File: src/rtl/l1_mmu_arbiter.sv
// l1_mmu_arbiter: shares the single l1mmu line port between the L1I and L1D
// clients. One transaction is in flight at a time. Every mmu_* request and
// client done/data output is a register.
// Optional build macro ARB_ROUND_ROBIN_EN: when defined, simultaneous
// requests alternate between the clients. When undefined, L1I has fixed
// priority.
module l1_mmu_arbiter (
    input  logic         sys_clk,
    input  logic         rst,
    input  logic         ic_req_read,
    input  logic [31:0]  ic_req_addr,
    output logic         ic_done,
    output logic [255:0] ic_read_data,
    input  logic         dc_req_read,
    input  logic         dc_req_write,
    input  logic [31:0]  dc_req_addr,
    input  logic [255:0] dc_write_data,
    output logic         dc_done,
    output logic [255:0] dc_read_data,
    output logic         mmu_req_read,
    output logic         mmu_req_write,
    output logic [31:0]  mmu_req_addr,
    output logic [255:0] mmu_write_data,
    input  logic         mmu_done,
    input  logic [255:0] mmu_read_data
);

`ifdef ARB_ROUND_ROBIN_EN
    localparam bit ROUND_ROBIN = 1'b1;
`else
    localparam bit ROUND_ROBIN = 1'b0;
`endif

    typedef enum logic [1:0] {IDLE, SERVE_IC, SERVE_DC, RESP} state_t;
    typedef enum logic {GRANT_IC, GRANT_DC} client_t;

    state_t  state;
    client_t last_grant;
    logic    ic_pending;
    logic    dc_pending;
    logic    pick_ic;

    // Arbitration decision, used only when the FSM is in IDLE.
    // In fixed priority mode, last_grant is tracked but never consulted.
    always_comb begin
        ic_pending = ic_req_read;
        dc_pending = dc_req_read | dc_req_write;
        pick_ic    = ic_pending && (!dc_pending || !ROUND_ROBIN || last_grant == GRANT_DC);
    end

    // Transaction FSM. It grants a client, holds the mmu request, and returns
    // the line with a one-cycle done pulse.
    always_ff @(posedge sys_clk) begin
        if (rst) begin
            state          <= IDLE;
            last_grant     <= GRANT_DC;
            mmu_req_read   <= 1'b0;
            mmu_req_write  <= 1'b0;
            mmu_req_addr   <= '0;
            mmu_write_data <= '0;
            ic_done        <= 1'b0;
            dc_done        <= 1'b0;
            ic_read_data   <= '0;
            dc_read_data   <= '0;
        end else begin
            ic_done <= 1'b0;
            dc_done <= 1'b0;
            case (state)
                IDLE: begin
                    if (ic_pending || dc_pending) begin
                        if (pick_ic) begin
                            state          <= SERVE_IC;
                            last_grant     <= GRANT_IC;
                            mmu_req_read   <= 1'b1;
                            mmu_req_write  <= 1'b0;
                            mmu_req_addr   <= ic_req_addr;
                            mmu_write_data <= '0;
                        end else begin
                            state          <= SERVE_DC;
                            last_grant     <= GRANT_DC;
                            // A write-back wins over a read that is raised at the same time.
                            mmu_req_read   <= dc_req_read & ~dc_req_write;
                            mmu_req_write  <= dc_req_write;
                            mmu_req_addr   <= dc_req_addr;
                            mmu_write_data <= dc_write_data;
                        end
                    end
                end
                SERVE_IC: begin
                    if (mmu_done) begin
                        state         <= RESP;
                        mmu_req_read  <= 1'b0;
                        mmu_req_write <= 1'b0;
                        ic_read_data  <= mmu_read_data;
                        ic_done       <= 1'b1;
                    end
                end
                SERVE_DC: begin
                    if (mmu_done) begin
                        state         <= RESP;
                        mmu_req_read  <= 1'b0;
                        mmu_req_write <= 1'b0;
                        dc_read_data  <= mmu_read_data;
                        dc_done       <= 1'b1;
                    end
                end
                RESP: begin
                    state <= IDLE;
                end
                default: begin
                    state <= IDLE;
                end
            endcase
        end
    end

endmodule
File: config.mk
export PLATFORM = asap7
export DESIGN_NAME = l1_mmu_arbiter
export DESIGN_NICKNAME = d
export VERILOG_FILES = /design/src/rtl/l1_mmu_arbiter.sv
export SDC_FILE = /design/constraint.sdc
export NUM_CORES = 1
export LEC_CHECK = 0
export ABC_CLOCK_PERIOD_IN_PS = 197
export BUFFER_PORTS_ARGS = -buffer_cell BUFx4_ASAP7_75t_R
export CORE_ASPECT_RATIO = 0.8
export CORE_UTILIZATION = 23
export CORNER = BC
export DETAILED_ROUTE_END_ITERATION = 10
export PLACE_DENSITY = 0.55
export SLEW_MARGIN = 20
export SYNTH_ARGS = -nofsm -noshare
export SYNTH_HDL_FRONTEND = slang
export SYNTH_SLANG_ARGS = --single-unit
File: constraint.sdc
# times in ps, capacitances in fF
create_clock -name sys_clk -period 197 [get_ports sys_clk]
set_clock_uncertainty 15 [all_clocks]
set_input_delay 19.7 -clock sys_clk [delete_from_list [all_inputs] [get_ports sys_clk]]
set_output_delay 19.7 -clock sys_clk [all_outputs]
set_load 3 [all_outputs]
==> out/results.txt <==
Vias - 61820
Die area - 0.002489 mm²
Synth cell types - 22
Initial Utilization - 0.2312
Die Height - 44.83 µm
Gpl congestion - 0.6095
Worst R2R Start - state[0]
Cell area after synthesis - 527.3 µm²
Psw - 5.655 mW
Peak supply drop - 12540 µV
# IOs - 1386
Hold Path Cell Cnt - 7
Drt drc - 0
Hold_ws - -8.172 ps
CTS tree - done
Worst reg-to-reg path cell count - 6
Period minus WS final - 222.9 ps
Detail Route Antenna Nets - 0
Synthesis-stage register bit count - 806
Clock Pin Slew Worst Setup and Hold Paths - 16 ps
Cts bufs inserted - 44
Antenna diodes - 0
Synthesis-to-layout area growth - 74.22%
Status - finished, violations left
Yosys warns - 1
RSZ-0062 raised after global routing - true
Fin crit share - 1.132
Req. time, crit path - 255 ps
NumNets Final - 8896
Post-DP HPWL - 19230 µm
Post-DR wirelength/cell - 3.010 µm
Clock Sinks - 806
First-pass GRT wire length - 33390 µm
Via density - 7.009
Largest net degree at the start of global routing - 69
Failing checks - hold timing, setup timing
M2 WL - 9127 µm
Final setup TNS - -9623 ps
FILL cells - 10010
Slew Viols, Final - 0
Leak - 595.4 nW
Power density over the cells - 21030 mW/mm²
GRT Residual Overflow - 0
Routed WL - 26550 µm
WL M3 - 11640 µm
Fin util - 0.4028
H-tree levels - 2
Seq/Total Area, Yosys - 0.4457
Syn Nets - 4873
Seq pwr share - 0.370
Row count - 158
Clk pwr share - 0.311
Max-cap violations - 0
Crit path arrival time - 281 ps
Hold path start - dc_write_data[11]
Peak Freq - 4.486 GHz
M4 routed wirelength - 4321 µm
Internal cell power - 13.66 mW
Setup violators final - 779
Worst-Margin Slew - 220.1 ps
Final worst setup slack - -25.91 ps
Syn Area/Cell - 0.1229 µm²
GR Util All Layers - 0.1124
Vias in the first global route - 47880
Root buffer cell - BUFx16f
Die width - 55.53 µm
Share of layout cells above drive strength 1 - 0.6133
Skew-Pair Late Insertion Delay - 77 ps
Worst min-delay path class - primary input to register
Dpl ws - -17.69 ps
Detailed Routing Iterations Pass 1 - 4
CTS max path bufs - 3
Sw Ratio - 0.2928
Rel. slew slack - 0.3121
Setup crit end kind - register
Iter 0 DRT Violations - 1115
Worst Setup SP - state[0]
Core area - 0.002281 mm²
Crit path kind - register to register
Hold Fails Final Rpt - 14
I/O Buffers - 1385
Worst-path fanout max - 21
Logic pwr share - 0.319
Cell count after synthesis - 4291
CP Launch Type - register
==> power groups by stage <==
stage	combinational, mW	sequential [mW]	clock [mW]
global placement	4.65	7.34	0
global route	6.36	7.16	6.21
finish	6.16	7.14	6.01
CTS	5.38	7.14	6.04
floorplan	2.71	7.31	0
detailed placement	4.65	7.35	0
==> cells by family (layout without fill, tap and decap cells) <==
logic type / Yosys count / after routing / share of synthesized area
compound gates: 1384 / 1384 / 0.2938
flops: 806 / 806 / 0.4457
simple gates: 559 / 559 / 0.1073
buf+inv: 1542 / 5596 / 0.1531
==> flip-flops by register name (all words and copies together) (netlist names) <==
signal and cells:
dc_read_data 256, ic_read_data 256, mmu_write_data 256, mmu_req_addr 32, state 2, dc_done 1
ic_done 1, mmu_req_read 1, mmu_req_write 1
==> final timing paths <==
path / to / slack [ps]
hold reg to reg: mmu_write_data[168] / 31
hold / removal: mmu_write_data[11] / -8
setup reg to reg: ic_read_data[97] / -26
setup / recovery: ic_read_data[97] / -26
==> metrics by stage <==
| step | instances | instance area, µm² | power, mW |
|---|---|---|---|
| final | 8821 | 918.6 | 19.32 |
| after global routing | 8821 | 918.6 | 19.72 |
| after CTS | 7322 | 806.7 | 18.56 |
| after detailed placement | 5994 | 683.7 | 12.00 |
| after floorplan | 4291 | 527.3 | 10.01 |
| after global placement | 5994 | 683.7 | 11.99 |
==> timing repair <==
item                                   4_1_cts  5_1_grt
hold buffers                              1221     1472
resized for setup                          165       31
endpoints found under the hold margin      806      801
cloned                                       5        9
setup endpoints to repair                 1477      988
pin swaps                                   51       26
setup buffers                               25       17
==> final cells by class <==
type | instances | area, µm² | share of cell area
well taps | 476 | 13.88 | 0.01511
clock inverters | 15 | 2.537 | 0.002762
multi-input cells | 1943 | 211.9 | 0.2307
inverters | 1097 | 48.45 | 0.05274
repair buffers | 4422 | 384.1 | 0.4181
clock buffers | 62 | 22.61 | 0.02462
flip-flops and latches | 806 | 235.1 | 0.2560
==> synth_stat cells <==
cell type | count | area (µm²)
OR4x1 | 512 | 52.25
AO33x2 | 2 | 0.2916
DFFHQNx1 | 806 | 235.0
AND4x1 | 1 | 0.1021
NOR2x1 | 5 | 0.4374
OR3x1 | 2 | 0.1750
OAI21x1 | 258 | 30.09
BUFx3 | 17 | 1.487
NAND2x1 | 32 | 2.799
AOI211x1 | 33 | 5.774
AND3x1 | 1 | 0.08748
OA211x2 | 512 | 59.72
INVx2 | 1 | 0.05832
AO21x1 | 259 | 22.66
OA21x2 | 64 | 6.532
NOR3x1 | 1 | 0.1604
AND2x2 | 3 | 0.2624
INVx1 | 1096 | 47.94
AOI21x1 | 256 | 29.86
BUFx4 | 2 | 0.2041
NAND2x2 | 2 | 0.2916
BUFx2 | 426 | 31.06
==> cells in the final DEF (no fill, tap or decap), drive strengths merged <==
master / n
NOR2: 5
OR4: 512
CKINVDC: 4
AND4: 1
OA211: 512
BUF: 4484
AOI21: 256
AND2: 3
AO21: 259
AO33: 2
NAND2: 34
OAI21: 258
NOR3: 1
OR3: 2
DFFHQN: 806
OA21: 64
AOI211: 33
INV: 1108
AND3: 1
==> worst max-delay path, cell delays in order (launching register included) <==
cell      delay (ps)
DFFHQNx3          53
BUFx6f            21
BUFx12f           15
BUFx12f           12
BUFx6f            24
OR4x1             31
OA211x2           26
==> metal layers <==
layer | GRT usage | part of all wire
M2 | 0.2462 | 0.34
M4 | 0.07343 | 0.16
M5 | 0.03816 | 0.053
M3 | 0.1981 | 0.44
M7 | 0 | 0.00026
M6 | 0.001863 | 0.0017
Power figures use the tool's default switching activity.
